`src/rtl/alu_pkg.sv`:
```
// Shared definitions for the ALU command driver: opcodes, FSM states and the buffered command record.
package alu_pkg;

  localparam logic [3:0] OpAdd    = 4'd0;
  localparam logic [3:0] OpSub    = 4'd1;
  localparam logic [3:0] OpAnd    = 4'd2;
  localparam logic [3:0] OpOr     = 4'd3;
  localparam logic [3:0] OpXor    = 4'd4;
  localparam logic [3:0] OpNot    = 4'd5;
  localparam logic [3:0] OpSelSum = 4'd6;
  localparam logic [3:0] OpAddRev = 4'd7;

  localparam int unsigned CmdWidth = 41;

  typedef enum logic [1:0] {
    StIdle,
    StDrive,
    StResp
  } state_e;

  typedef struct packed {
    logic [3:0] opcode;
    logic [7:0] a;
    logic [7:0] b;
    logic [7:0] c;
    logic [7:0] d;
    logic       sel;
    logic [3:0] tag;
  } cmd_t;

endpackage

```
`src/rtl/alu_cmd_fifo.sv`:
```
// Synchronous command FIFO; full/empty told apart by an extra pointer bit.
module alu_cmd_fifo
  import alu_pkg::*;
#(
  parameter int unsigned FIFO_DEPTH = 4
) (
  input  logic                clk,
  input  logic                rst,
  input  logic                push,
  input  logic [CmdWidth-1:0] wdata,
  input  logic                pop,
  output logic [CmdWidth-1:0] rdata,
  output logic                full,
  output logic                empty
);

  localparam int unsigned PtrW = $clog2(FIFO_DEPTH);
  localparam logic [PtrW:0] PtrOne = 1;

  logic [CmdWidth-1:0] mem_q [FIFO_DEPTH];
  logic [PtrW:0]       wptr_q, rptr_q;
  logic                do_push, do_pop;

  assign empty   = (wptr_q == rptr_q);
  assign full    = (wptr_q[PtrW] != rptr_q[PtrW]) &&
                   (wptr_q[PtrW-1:0] == rptr_q[PtrW-1:0]);
  assign do_push = push && !full;
  assign do_pop  = pop && !empty;
  assign rdata   = mem_q[rptr_q[PtrW-1:0]];

  always_ff @(posedge clk or posedge rst) begin
    if (rst) begin
      wptr_q <= '0;
      rptr_q <= '0;
    end else begin
      if (do_push) wptr_q <= wptr_q + PtrOne;
      if (do_pop)  rptr_q <= rptr_q + PtrOne;
    end
  end

  always_ff @(posedge clk) begin
    if (do_push) mem_q[wptr_q[PtrW-1:0]] <= wdata;
  end

endmodule

```
`src/rtl/alu_cmd_driver.sv`:
```
// Buffers ALU commands, drives them one at a time to an external combinational ALU and
// returns each result with its caller tag over a valid/ready response port.
module alu_cmd_driver
  import alu_pkg::*;
#(
  parameter int unsigned FIFO_DEPTH = 4
) (
  input  logic        clk,
  input  logic        rst,
  input  logic        cmd_valid,
  output logic        cmd_ready,
  input  logic [3:0]  cmd_opcode,
  input  logic [7:0]  cmd_a,
  input  logic [7:0]  cmd_b,
  input  logic [7:0]  cmd_c,
  input  logic [7:0]  cmd_d,
  input  logic        cmd_sel,
  input  logic [3:0]  cmd_tag,
  output logic [3:0]  alu_opcode,
  output logic [7:0]  alu_a,
  output logic [7:0]  alu_b,
  output logic [7:0]  alu_c,
  output logic [7:0]  alu_d,
  output logic        alu_sel,
  input  logic [7:0]  alu_result,
  input  logic        alu_zero,
  output logic        rsp_valid,
  input  logic        rsp_ready,
  output logic [7:0]  rsp_result,
  output logic        rsp_zero,
  output logic [3:0]  rsp_tag,
  output logic        rsp_mismatch,
  output logic [15:0] zero_count,
  output logic        busy
);

  state_e              state_q, state_d;
  logic                fifo_full, fifo_empty;
  logic                pop, capture;
  logic [CmdWidth-1:0] push_bits, head_bits;
  cmd_t                issue_q;
  logic [7:0]          rsp_result_q;
  logic                rsp_zero_q, rsp_mismatch_q;
  logic [3:0]          rsp_tag_q;
  logic [15:0]         zero_count_q;

  // Held low during reset so no command is taken while the buffer is being cleared.
  assign cmd_ready = !fifo_full && !rst;
  assign push_bits = {cmd_opcode, cmd_a, cmd_b, cmd_c, cmd_d, cmd_sel, cmd_tag};

  alu_cmd_fifo #(
    .FIFO_DEPTH(FIFO_DEPTH)
  ) u_fifo (
    .clk  (clk),
    .rst  (rst),
    .push (cmd_valid && cmd_ready),
    .wdata(push_bits),
    .pop  (pop),
    .rdata(head_bits),
    .full (fifo_full),
    .empty(fifo_empty)
  );

  always_ff @(posedge clk or posedge rst) begin
    if (rst) state_q <= StIdle;
    else     state_q <= state_d;
  end

  always_comb begin
    state_d = state_q;
    unique case (state_q)
      StIdle:  if (!fifo_empty) state_d = StDrive;
      StDrive: state_d = StResp;
      StResp:  if (rsp_ready) state_d = fifo_empty ? StIdle : StDrive;
      default: state_d = StIdle;
    endcase
  end

  always_comb begin
    pop       = 1'b0;
    capture   = 1'b0;
    rsp_valid = 1'b0;
    unique case (state_q)
      StIdle:  pop = !fifo_empty;
      StDrive: capture = 1'b1;
      StResp: begin
        rsp_valid = 1'b1;
        pop       = rsp_ready && !fifo_empty;
      end
      default: ;
    endcase
  end

  always_ff @(posedge clk or posedge rst) begin
    if (rst) begin
      issue_q        <= '0;
      rsp_result_q   <= '0;
      rsp_zero_q     <= 1'b0;
      rsp_tag_q      <= '0;
      rsp_mismatch_q <= 1'b0;
      zero_count_q   <= '0;
    end else begin
      if (pop) issue_q <= cmd_t'(head_bits);
      if (capture) begin
        rsp_result_q   <= alu_result;
        rsp_zero_q     <= alu_zero;
        rsp_tag_q      <= issue_q.tag;
        rsp_mismatch_q <= alu_zero != (alu_result == 8'h00);
      end
      if (rsp_valid && rsp_ready && rsp_zero_q && zero_count_q != 16'hFFFF) begin
        zero_count_q <= zero_count_q + 16'd1;
      end
    end
  end

  assign alu_opcode   = issue_q.opcode;
  assign alu_a        = issue_q.a;
  assign alu_b        = issue_q.b;
  assign alu_c        = issue_q.c;
  assign alu_d        = issue_q.d;
  assign alu_sel      = issue_q.sel;
  assign rsp_result   = rsp_result_q;
  assign rsp_zero     = rsp_zero_q;
  assign rsp_tag      = rsp_tag_q;
  assign rsp_mismatch = rsp_mismatch_q;
  assign zero_count   = zero_count_q;
  assign busy         = (state_q != StIdle) || !fifo_empty;

endmodule

```
`config.mk`:
```
export PLATFORM = asap7
export DESIGN_NAME = alu_cmd_driver
export DESIGN_NICKNAME = d
export VERILOG_FILES = /design/src/rtl/alu_pkg.sv /design/src/rtl/alu_cmd_fifo.sv /design/src/rtl/alu_cmd_driver.sv
export SDC_FILE = /design/constraint.sdc
export NUM_CORES = 1
export LEC_CHECK = 0
export ABC_CLOCK_PERIOD_IN_PS = 790
export BUFFER_PORTS_ARGS = -buffer_cell BUFx2_ASAP7_75t_R
export CORE_ASPECT_RATIO = 1.5
export CORE_MARGIN = 1.5
export CORE_UTILIZATION = 35
export CORNER = WC
export DETAILED_ROUTE_END_ITERATION = 10
export GPL_TIMING_DRIVEN = 1
export PLACE_DENSITY = 0.6
export SLEW_MARGIN = 20
export SYNTH_ARGS = -nofsm -noshare
export SYNTH_HDL_FRONTEND = slang
export SYNTH_SLANG_ARGS = --single-unit
export TNS_END_PERCENT = 30
```
`constraint.sdc`:
```
# times in ps, capacitances in fF
create_clock -name clk -period 790 [get_ports clk]
set_input_delay 0 -clock clk [delete_from_list [all_inputs] [get_ports clk]]
set_output_delay 0 -clock clk [all_outputs]
set_load 1 [all_outputs]
```
==> summary.md, run 1 <==
| Metric | Value |
|---|---|
| Status | finished, violations left |
| Violated checks | negative hold slack |
| Cell accounting for the most synthesized area | DFFHQNx1 |
| Row Count | 98 |
| Final GP Congestion | 0.563 |
| Logic pwr share | 0.483 |
| IO Count | 124 |
| CP max stage cell | BUFx2 |
| M4 Wirelength | 332 um |
| Clock-pin transition on the worst setup and hold timing paths | 24 ps |
| Total Routing Usage GR | 0.0731 |
| Max Clock Skew | 12.1 ps |
| Initial Util | 0.355 |
| Hold-fix buffers at CTS | 209 |
| Cell Area, Synth | 167 um^2 |
| Hold Fails Final Rpt | 1 |
| Crit. End Element | output pin |
| Relative slew slack | 0.273 |
| Final wirelength | 3880 um |
| M2 Track Usage GR | 0.165 |
| Global route hottest layer | M2 |
| Share of layout cells above drive strength 1 | 0.417 |
| WL/cell | 2.10 um |
| Largest net degree at the start of global routing | 88 |
| Area Growth Syn to Fin | 19.8% |
| Final period util | 0.820 |
| Die height | 29.7 um |
| Worst-path maximum fanout | 43 |
| FILL cells | 2,437 |
| Post-CTS setup buffer count | 0 |
| Core ar. | 470 um^2 |
| TritonCTS buffer count | 15 |
| Hpwl dp | 2310 um |
| Clock latency at the later pin of the worst-skew pair | 118 ps |
| Register area share after synthesis | 0.466 |
| Grt M3 use | 0.161 |
| Yosys top cell area share | 0.287 |
| Reg power frac | 0.379 |
| Worst hold slack | -2.57 ps |
| Drt initial violations | 254 |
| Worst Max-Slew Pin Slew | 233 ps |
| Setup violators final | 0 |
| Vias | 12,215 |
| CTS tree | built |
| DRT Pass-1 Iters | 4 |
| Final Power | 1.58 mW |
| Commonest non-fill, non-tap cell in the layout | BUFx2 |
| First-pass GRT wire length | 5920 um |
| Pre-CTS setup slack | 221 ps |
| Placed insts | 1,602 |
| Drt drc | 0 |
| Peak supply drop | 2480 uV |
| Lkg Pwr | 2210 nW |
| Slack of the critical path | 142 ps |
| Worst path max stage delay | 145 ps |
| Worst Path Required | 790 ps |
| Nets | 1,694 |
| Die span in x | 20.8 um |
| Post-route antenna net violation count | 0 |
| Tmin final | 648 ps |
| RSZ-0062 raised after global routing | no |
| Pwr dens | 7880 nW/um^2 |
| Vias in the first global route | 11,271 |
| Grt M4 use | 0.0143 |
| Clk sinks | 243 |
| Max-cap viol count | 0 |
| Sequential cell area | 77.8 um^2 |
| Critical path launch point type | register |
| Vias per Instance | 6.62 |
| Maximum clock rate | 1540 MHz |
| Crit-path cells | XNOR2x2 -> NAND3x2 -> BUFx2 -> AND2x2 -> BUFx2 |
| Post-synthesis sequential element count | 243 |
| Total die area | 620 um^2 |
| Crit Path Class | register to output pin |
| Area occupied by multi-input gates | 68.3 um^2 |
| Clk pwr share | 0.139 |
| Synth warnings | 1 |
| Hold crit path type | input port to async pin |
| M3 Wirelength | 1970 um |
| Total gr overflow | 0 |
| Switching Share | 0.331 |
| Synth area leaders | DFFHQNx1 (29%), DFFASRHQNx1 (18%), AND3x1 (8.8%) |
| Syn avg cell area | 0.127 um^2 |
| Worst path most repeated cell | BUFx2 |
| NetSw | 0.521 mW |
| Setup TNS | 0 ps |
| Port bufs | 123 |
| Post-synthesis cell count | 1,314 |
| CTS root buffer | BUFx8 |
| Layout Cells excl Fill | 1,844 |
| Pint | 1.05 mW |
| CTS max path bufs | 3 |
| H-tree levels | 1 |
| Most frequent cells in the layout | BUFx2 (345), INVx1 (242), AND3x1 (168) |
| Wire length on M2 | 1500 um |
| Crit path DAT | 648 ps |
| Library cells used by synthesis | 31 |
| Final slew viol count | 0 |
| Antenna cells | 0 |
stage by stage:
| step | cell area, um^2 | util | hold slack, ps |
|---|---|---|---|
| final | 200 | 0.425 | -2.57 |
| after global routing | 200 | 0.425 | 3.36 |
| after CTS | 198 | 0.421 | 0.189 |
| after detailed placement | 177 | 0.376 | 42.7 |
| after global placement | 177 | 0.376 | 42.7 |
| after floorplan | 170 | - | 11.0 |
metal layers:
metal / share of wire / up-vias
M5: 0.019 / 0
M2: 0.39 / 6735
M1: - / 4831
M6: 0 / 0
M3: 0.51 / 582
M7: 0 / -
M4: 0.086 / 67
critical path: cells and delay by family, from the launching register on:
kind                      cells  cell delay (ps)
buffers and inverters         2              175
xor gates and xnor gates      1               79
DFF                           1              113
and+or+nand+nor               2              147
power groups by stage:
stage	Combinational [mW]	Sequential [mW]	Clock, mW
floorplan	0.652	0.596	0
global placement	0.715	0.606	0
detailed placement	0.720	0.607	0
CTS	0.747	0.597	0.222
global route	0.804	0.604	0.230
finish	0.760	0.597	0.218
cell families after synthesis:
family / share of synthesized area
compound gates: 0.209
xor+xnor: 0.0157
buf+inv: 0.125
flops: 0.466
other cells: 0.000262
simple gates: 0.184
path summary, 6_finish.rpt:
check / startpoint / to / slack (ps) / cells past startpoint
worst max-delay path: u_fifo.wptr_q[0]$_DFFE_PP0P_ / cmd_ready / 142 / 5
max in group asynchronous: rst / zero_count[8]$_DFFE_PP0P_ / 709 / 5
worst min-delay path: rst / u_fifo.wptr_q[2]$_DFFE_PP0P_ / -3 / 5
worst max register to register: u_fifo.rptr_q[1]$_DFFE_PP0P_ / alu_c[3]$_DFFE_PP0P_ / 199 / 8
min in group clk: rsp_ready / zero_count[4]$_DFFE_PP0P_ / 12 / 6
worst min register to register: zero_count[9]$_DFFE_PP0P_ / zero_count[9]$_DFFE_PP0P_ / 90 / 1
state kept, by name, summed over array words and instances, names as in the netlist, 3 cells and up:
| name | count |
|---|---|
| u_fifo.mem_q | 164 |
| zero_count | 16 |
| alu_a | 8 |
| alu_b | 8 |
| alu_c | 8 |
| alu_d | 8 |
| rsp_result | 8 |
| alu_opcode | 4 |
| issue_q | 4 |
| rsp_tag | 4 |
| u_fifo.rptr_q | 3 |
| u_fifo.wptr_q | 3 |
final cells by class:
type | count | area share
multi-input combinational | 694 | 0.342
timing repair buffer | 362 | 0.140
clock inverter | 3 | 0.00109
tap | 196 | 0.0286
clock buffer | 22 | 0.0285
tie | 79 | 0.0173
inverter | 245 | 0.0540
sequential | 243 | 0.389
synth_stat cells:
master       number
AND5x1            2
BUFx4f            1
DFFASRHQNx1      79
OR4x2             4
NAND2x1          89
XNOR2x1           4
NAND3x2           1
OR4x1             7
TIEHIx1           1
AO21x1           52
OAI21x1           6
AO31x2            1
BUFx6f            4
INVx1           245
OR2x2             2
AND2x2            4
AND4x1            5
AND3x1          168
XNOR2x2           9
NOR2x1            5
OA211x2          86
OA21x2           59
OR5x2             1
BUFx3            13
AO21x2          128
BUFx2           113
DFFHQNx1        164
OR5x1             4
XOR2x2            3
OR3x1            51
AOI21x1           3
No activity file was read; power rests on OpenSTA's default activity.
==> run 2: changes to the inputs <==
--- a/config.mk
+++ b/config.mk
@@ -5,7 +5,7 @@
 export SDC_FILE = /design/constraint.sdc
 export NUM_CORES = 1
 export LEC_CHECK = 0
-export ABC_CLOCK_PERIOD_IN_PS = 790
+export ABC_CLOCK_PERIOD_IN_PS = 580
 export BUFFER_PORTS_ARGS = -buffer_cell BUFx2_ASAP7_75t_R
 export CORE_ASPECT_RATIO = 1.5
 export CORE_MARGIN = 1.5
@@ -13,7 +13,7 @@
 export CORNER = WC
 export DETAILED_ROUTE_END_ITERATION = 10
 export GPL_TIMING_DRIVEN = 1
-export PLACE_DENSITY = 0.6
+export PLACE_DENSITY = 0.62
 export SLEW_MARGIN = 20
 export SYNTH_ARGS = -nofsm -noshare
 export SYNTH_HDL_FRONTEND = slang
==> constraint.sdc (replaced) <==
# times in ps, capacitances in fF
create_clock -name clk -period 580 [get_ports clk]
set_input_delay 0 -clock clk [delete_from_list [all_inputs] [get_ports clk]]
set_output_delay 0 -clock clk [all_outputs]
set_load 1 [all_outputs]
==> summary.md, run 2 (synthesis results as in run 1) <==
| Metric | Value |
|---|---|
| Status | finished, final reports clean |
| Max reg flops | 164 |
| Maximum clock rate | 1730 MHz |
| Pwr dens | 10,700 nW/um^2 |
| Clk sinks | 243 |
| CTS tree | built |
| TritonCTS buffer count | 15 |
| Layout Cells excl Fill | 1,852 |
| Final Power | 2.14 mW |
| Final slew viol count | 0 |
| Tmin final | 578 ps |
| Area Growth Syn to Fin | 20.1% |
| Final period util | 0.996 |
| Vias per Instance | 6.69 |
| Vias | 12,398 |
| Clock-pin transition on the worst setup and hold timing paths | 25 ps |
| Crit. End Element | output pin |
| Crit Path Class | register to output pin |
| Drt drc | 0 |
| Hold Fails Final Rpt | 0 |
| Total gr overflow | 0 |
| Nets | 1,702 |
| Final GP Congestion | 0.568 |
| Setup violators final | 0 |
| Peak supply drop | 3630 uV |
| Pre-CTS setup slack | 50.1 ps |
| Commonest non-fill, non-tap cell in the layout | BUFx2 |
| Critical path launch point type | register |
| Largest net degree at the start of global routing | 106 |
| Clock latency at the later pin of the worst-skew pair | 116 ps |
| Relative slew slack | 0.285 |
| Die height | 29.7 um |
| CTS root buffer | BUFx8 |
| Vias in the first global route | 11,393 |
| Worst hold slack | 2.77 ps |
| Hpwl dp | 2400 um |
| Final wirelength | 3960 um |
| Total die area | 620 um^2 |
| DRT Pass-1 Iters | 4 |
| Antenna cells | 0 |
| Port bufs | 123 |
| H-tree levels | 1 |
| IO Count | 124 |
| Total Routing Usage GR | 0.0747 |
| Slack of the critical path | 2.23 ps |
| Drt initial violations | 236 |
| Worst reg2reg setup slack | 76 ps |
| Max Clock Skew | 9.08 ps |
| Hold crit path type | input port to async pin |
| Post-route antenna net violation count | 0 |
| Max-cap viol count | 0 |
| Share of layout cells above drive strength 1 | 0.420 |
| Worst Path Required | 580 ps |
| CTS max path bufs | 3 |
| First-pass GRT wire length | 6050 um |
| Crit path DAT | 578 ps |
| Worst-path maximum fanout | 105 |
| Setup TNS | 0 ps |
| Most frequent cells in the layout | BUFx2 (352), INVx1 (242), AND3x1 (168) |
| Lkg Pwr | 2220 nW |
| FILL cells | 2,421 |
| Placed insts | 1,612 |
| WL/cell | 2.14 um |
| Die span in x | 20.8 um |
| Row Count | 98 |
| Core ar. | 470 um^2 |
| Worst Max-Slew Pin Slew | 229 ps |
| RSZ-0062 raised after global routing | no |
| Initial Util | 0.355 |
[run 2: changes by cell type in the layout (fill, tap and decap cells not counted), sizes merged]
cell	previous run	this run
BUF	384	392
[run 2: power by group]
group | internal [mW] | total (mW) | switching, mW
Combinational | 0.556 | 1.05 | 0.493
Clock | 0.142 | 0.276 | 0.134
Sequential | 0.723 | 0.812 | 0.0888
Total | 1.42 | 2.14 | 0.716
[run 2: area by class of cell]
type                    count  area, um^2  share of cell area
tie cells                  79        3.46              0.0172
clock buffers              22        5.10              0.0255
multi-input cells         694        68.3               0.341
clock inverters             3       0.233             0.00116
inverters                 245        10.8              0.0539
flip-flops and latches    243        77.8               0.388
well taps                 196        5.72              0.0285
repair buffers            370        29.0               0.145
[run 2: metal layers]
layer | up-vias | GRT usage | wire, um
M3 | 623 | 0.164 | 2040
M6 | 0 | 0 | 0
M4 | 66 | 0.0132 | 323
M1 | 4849 | - | -
M7 | - | 0 | 0
M5 | 0 | 0.0144 | 86
M2 | 6860 | 0.169 | 1510
[run 2: final timing paths]
check,startpoint,cells after the start,end
worst max-delay path,u_fifo.wptr_q[0]$_DFFE_PP0P_,5,cmd_ready
worst min-delay path,rst,5,alu_b[3]$_DFFE_PP0P_
worst max register to register,u_fifo.wptr_q[0]$_DFFE_PP0P_,6,u_fifo.mem_q[1][34]$_DFFE_PP_
worst min register to register,zero_count[9]$_DFFE_PP0P_,1,zero_count[9]$_DFFE_PP0P_
max in group asynchronous,rst,7,rsp_result[2]$_DFFE_PP0P_
min in group clk,rsp_ready,6,zero_count[4]$_DFFE_PP0P_
[run 2: per-stage QoR]
stage                      util  cell area, um^2
after floorplan               -              170
after global placement    0.377              177
after detailed placement  0.379              178
after CTS                 0.423              199
after global routing      0.426              200
final                     0.426              200
[run 2: repair_timing]
item,4_1_cts,5_1_grt
setup buffers,0,0
endpoints found under the hold margin,199,0
resized for setup,2,1
hold buffers,209,0
setup endpoints to repair,1,1
[run 2: critical path, stage by stage (launching register included)]
cell,delay (ps)
DFFASRHQNx1,114
XNOR2x2,79
NAND3x2,52
BUFx10,80
AND2x2,61
BUFx2,29
==> run 3: changes to the inputs <==
--- a/config.mk
+++ b/config.mk
@@ -11,6 +11,7 @@
 export CORE_MARGIN = 1.5
 export CORE_UTILIZATION = 35
 export CORNER = WC
+export CTS_BUF_LIST = BUFx4_ASAP7_75t_R
 export DETAILED_ROUTE_END_ITERATION = 10
 export GPL_TIMING_DRIVEN = 1
 export PLACE_DENSITY = 0.62
==> summary.md, run 3 (synthesis results as in run 1) <==
| Metric | Value |
|---|---|
| Wire length on M2 | 1520 um |
| Area occupied by multi-input gates | 68.3 um^2 |
| Antenna cells | 0 |
| Max-cap viol count | 0 |
| First-pass GRT wire length | 6320 um |
| DRT Pass-1 Iters | 4 |
| Share of layout cells above drive strength 1 | 0.468 |
| Drt initial violations | 230 |
| Area Growth Syn to Fin | 25.6% |
| Post-route antenna net violation count | 0 |
| Setup violators final | 0 |
| Final slew viol count | 0 |
| Largest net degree at the start of global routing | 106 |
| TritonCTS buffer count | 43 |
| Hpwl dp | 2400 um |
| Worst hold slack | 20.3 ps |
| Row Count | 98 |
| Clk pwr share | 0.143 |
| Final wirelength | 4110 um |
| Crit Path Class | register to output pin |
| Clk sinks | 243 |
| Hold crit path type | input port to register |
| Relative slew slack | 0.240 |
| FILL cells | 2,480 |
| Worst Max-Slew Pin Slew | 243 ps |
| Nets | 1,825 |
| CTS tree | built |
| Crit-path cells | XNOR2x2 -> NAND3x2 -> BUFx24 -> AND2x2 -> BUFx2 |
| CTS root buffer | BUFx4 |
| Drt drc | 0 |
| Max reg flops | 164 |
| Vias per Instance | 6.54 |
| Final period util | 0.946 |
| RSZ-0062 raised after global routing | no |
| Reg power frac | 0.365 |
| Most frequent cells in the layout | BUFx2 (445), INVx1 (242), AND3x1 (168) |
| Clock-pin transition on the worst setup and hold timing paths | 28 ps |
| M3 Wirelength | 2140 um |
| NetSw | 0.734 mW |
| Total Routing Usage GR | 0.0780 |
| Crit. End Element | output pin |
| Pint | 1.48 mW |
| Worst-path maximum fanout | 105 |
| Peak supply drop | 3880 uV |
| M4 Wirelength | 343 um |
| Total die area | 620 um^2 |
| Final core occ | 0.446 |
| Status | finished, final reports clean |
| Crit path DAT | 549 ps |
| Logic pwr share | 0.492 |
| Maximum clock rate | 1820 MHz |
| Hold Fails Final Rpt | 0 |
| Final GP Congestion | 0.568 |
| CP max stage cell | DFFASRHQNx1 |
| Critical path launch point type | register |
| CTS max path bufs | 3 |
| Die span in x | 20.8 um |
| Clock latency at the later pin of the worst-skew pair | 142 ps |
| Die height | 29.7 um |
| Sequential cell area | 77.8 um^2 |
| IO Count | 124 |
| Worst path max stage delay | 101 ps |
| Lkg Pwr | 2330 nW |
| Port bufs | 123 |
| Tmin final | 549 ps |
| Core ar. | 470 um^2 |
| Max Clock Skew | 11.8 ps |
| Switching Share | 0.331 |
| Vias in the first global route | 12,259 |
| H-tree levels | 2 |
| Commonest non-fill, non-tap cell in the layout | BUFx2 |
| WL/cell | 2.06 um |
| Initial Util | 0.355 |
| Pwr dens | 10,600 nW/um^2 |
| Total gr overflow | 0 |
| Vias | 13,079 |
| Worst Path Required | 580 ps |
==> run 3: changes by cell type in the layout (fill, tap and decap cells not counted), sizes merged <==
| cell | before | now |
|---|---|---|
| INV | 248 | 249 |
| BUF | 392 | 538 |
==> run 3: cell type report <==
class	count	share of cell area
clock inverter	4	0.00118
timing repair buffer	465	0.171
clock buffer	73	0.0356
tap	196	0.0273
inverter	245	0.0516
multi-input combinational	694	0.326
tie	79	0.0165
sequential	243	0.371
==> run 3: final timing paths <==
check,start,end,slack [ps],depth (start not counted)
max,u_fifo.rptr_q[1]$_DFFE_PP0P_,cmd_ready,31,5
min,cmd_c[2],u_fifo.mem_q[2][15]$_DFFE_PP_,20,7
max reg2reg,u_fifo.rptr_q[1]$_DFFE_PP0P_,u_fifo.mem_q[3][24]$_DFFE_PP_,37,7
min reg2reg,zero_count[9]$_DFFE_PP0P_,zero_count[9]$_DFFE_PP0P_,95,1
max in group asynchronous,rst,rsp_result[3]$_DFFE_PP0P_,407,9
min in group asynchronous,rst,alu_c[1]$_DFFE_PP0P_,29,7
==> run 3: per-layer routing <==
layer	up-vias	part of all wire	track usage
M3	676	0.52	0.172
M6	0	0	0
M7	-	0	0
M2	7180	0.37	0.169
M5	0	0.028	0.0190
M1	5117	-	-
M4	106	0.083	0.0172
==> run 3: power by group through the flow <==
stage          logic, mW  registers [mW]  clock network [mW]
2_1_floorplan      0.888           0.812                   0
3_3_place_gp       0.984           0.824                   0
3_5_place_dp       0.998           0.825                   0
4_1_cts             1.08           0.811               0.321
5_1_grt             1.15           0.820               0.336
6_report            1.09           0.810               0.317
==> run 3: metrics by stage <==
stage          worst slack (ps)  total power, mW  cells  TNS [ps]  cell area, um^2
6_report                   31.2             2.22   1999         0              210
4_1_cts                    2.59             2.21   1992         0              208
3_3_place_gp              -19.8             1.81   1608      -708              177
2_1_floorplan               121             1.70   1392         0              170
5_1_grt                    12.6             2.30   1999         0              210
3_5_place_dp               50.1             1.82   1612         0              178
==> run 3: worst max-delay path, delay by kind of cell (launching register included) <==
family                 cells  cell delay, ps
AND/OR/NAND/NOR            2             103
flip-flops                 1             101
buffers and inverters      2              98
XOR/XNOR                   1              75
==> run 3: what timing repair did <==
action,CTS,global route
endpoints found under the hold margin,232,8
gates cloned,0,0
setup endpoints to repair,1,1
setup buffers,0,2
hold buffers,303,1
gates resized for setup,3,3
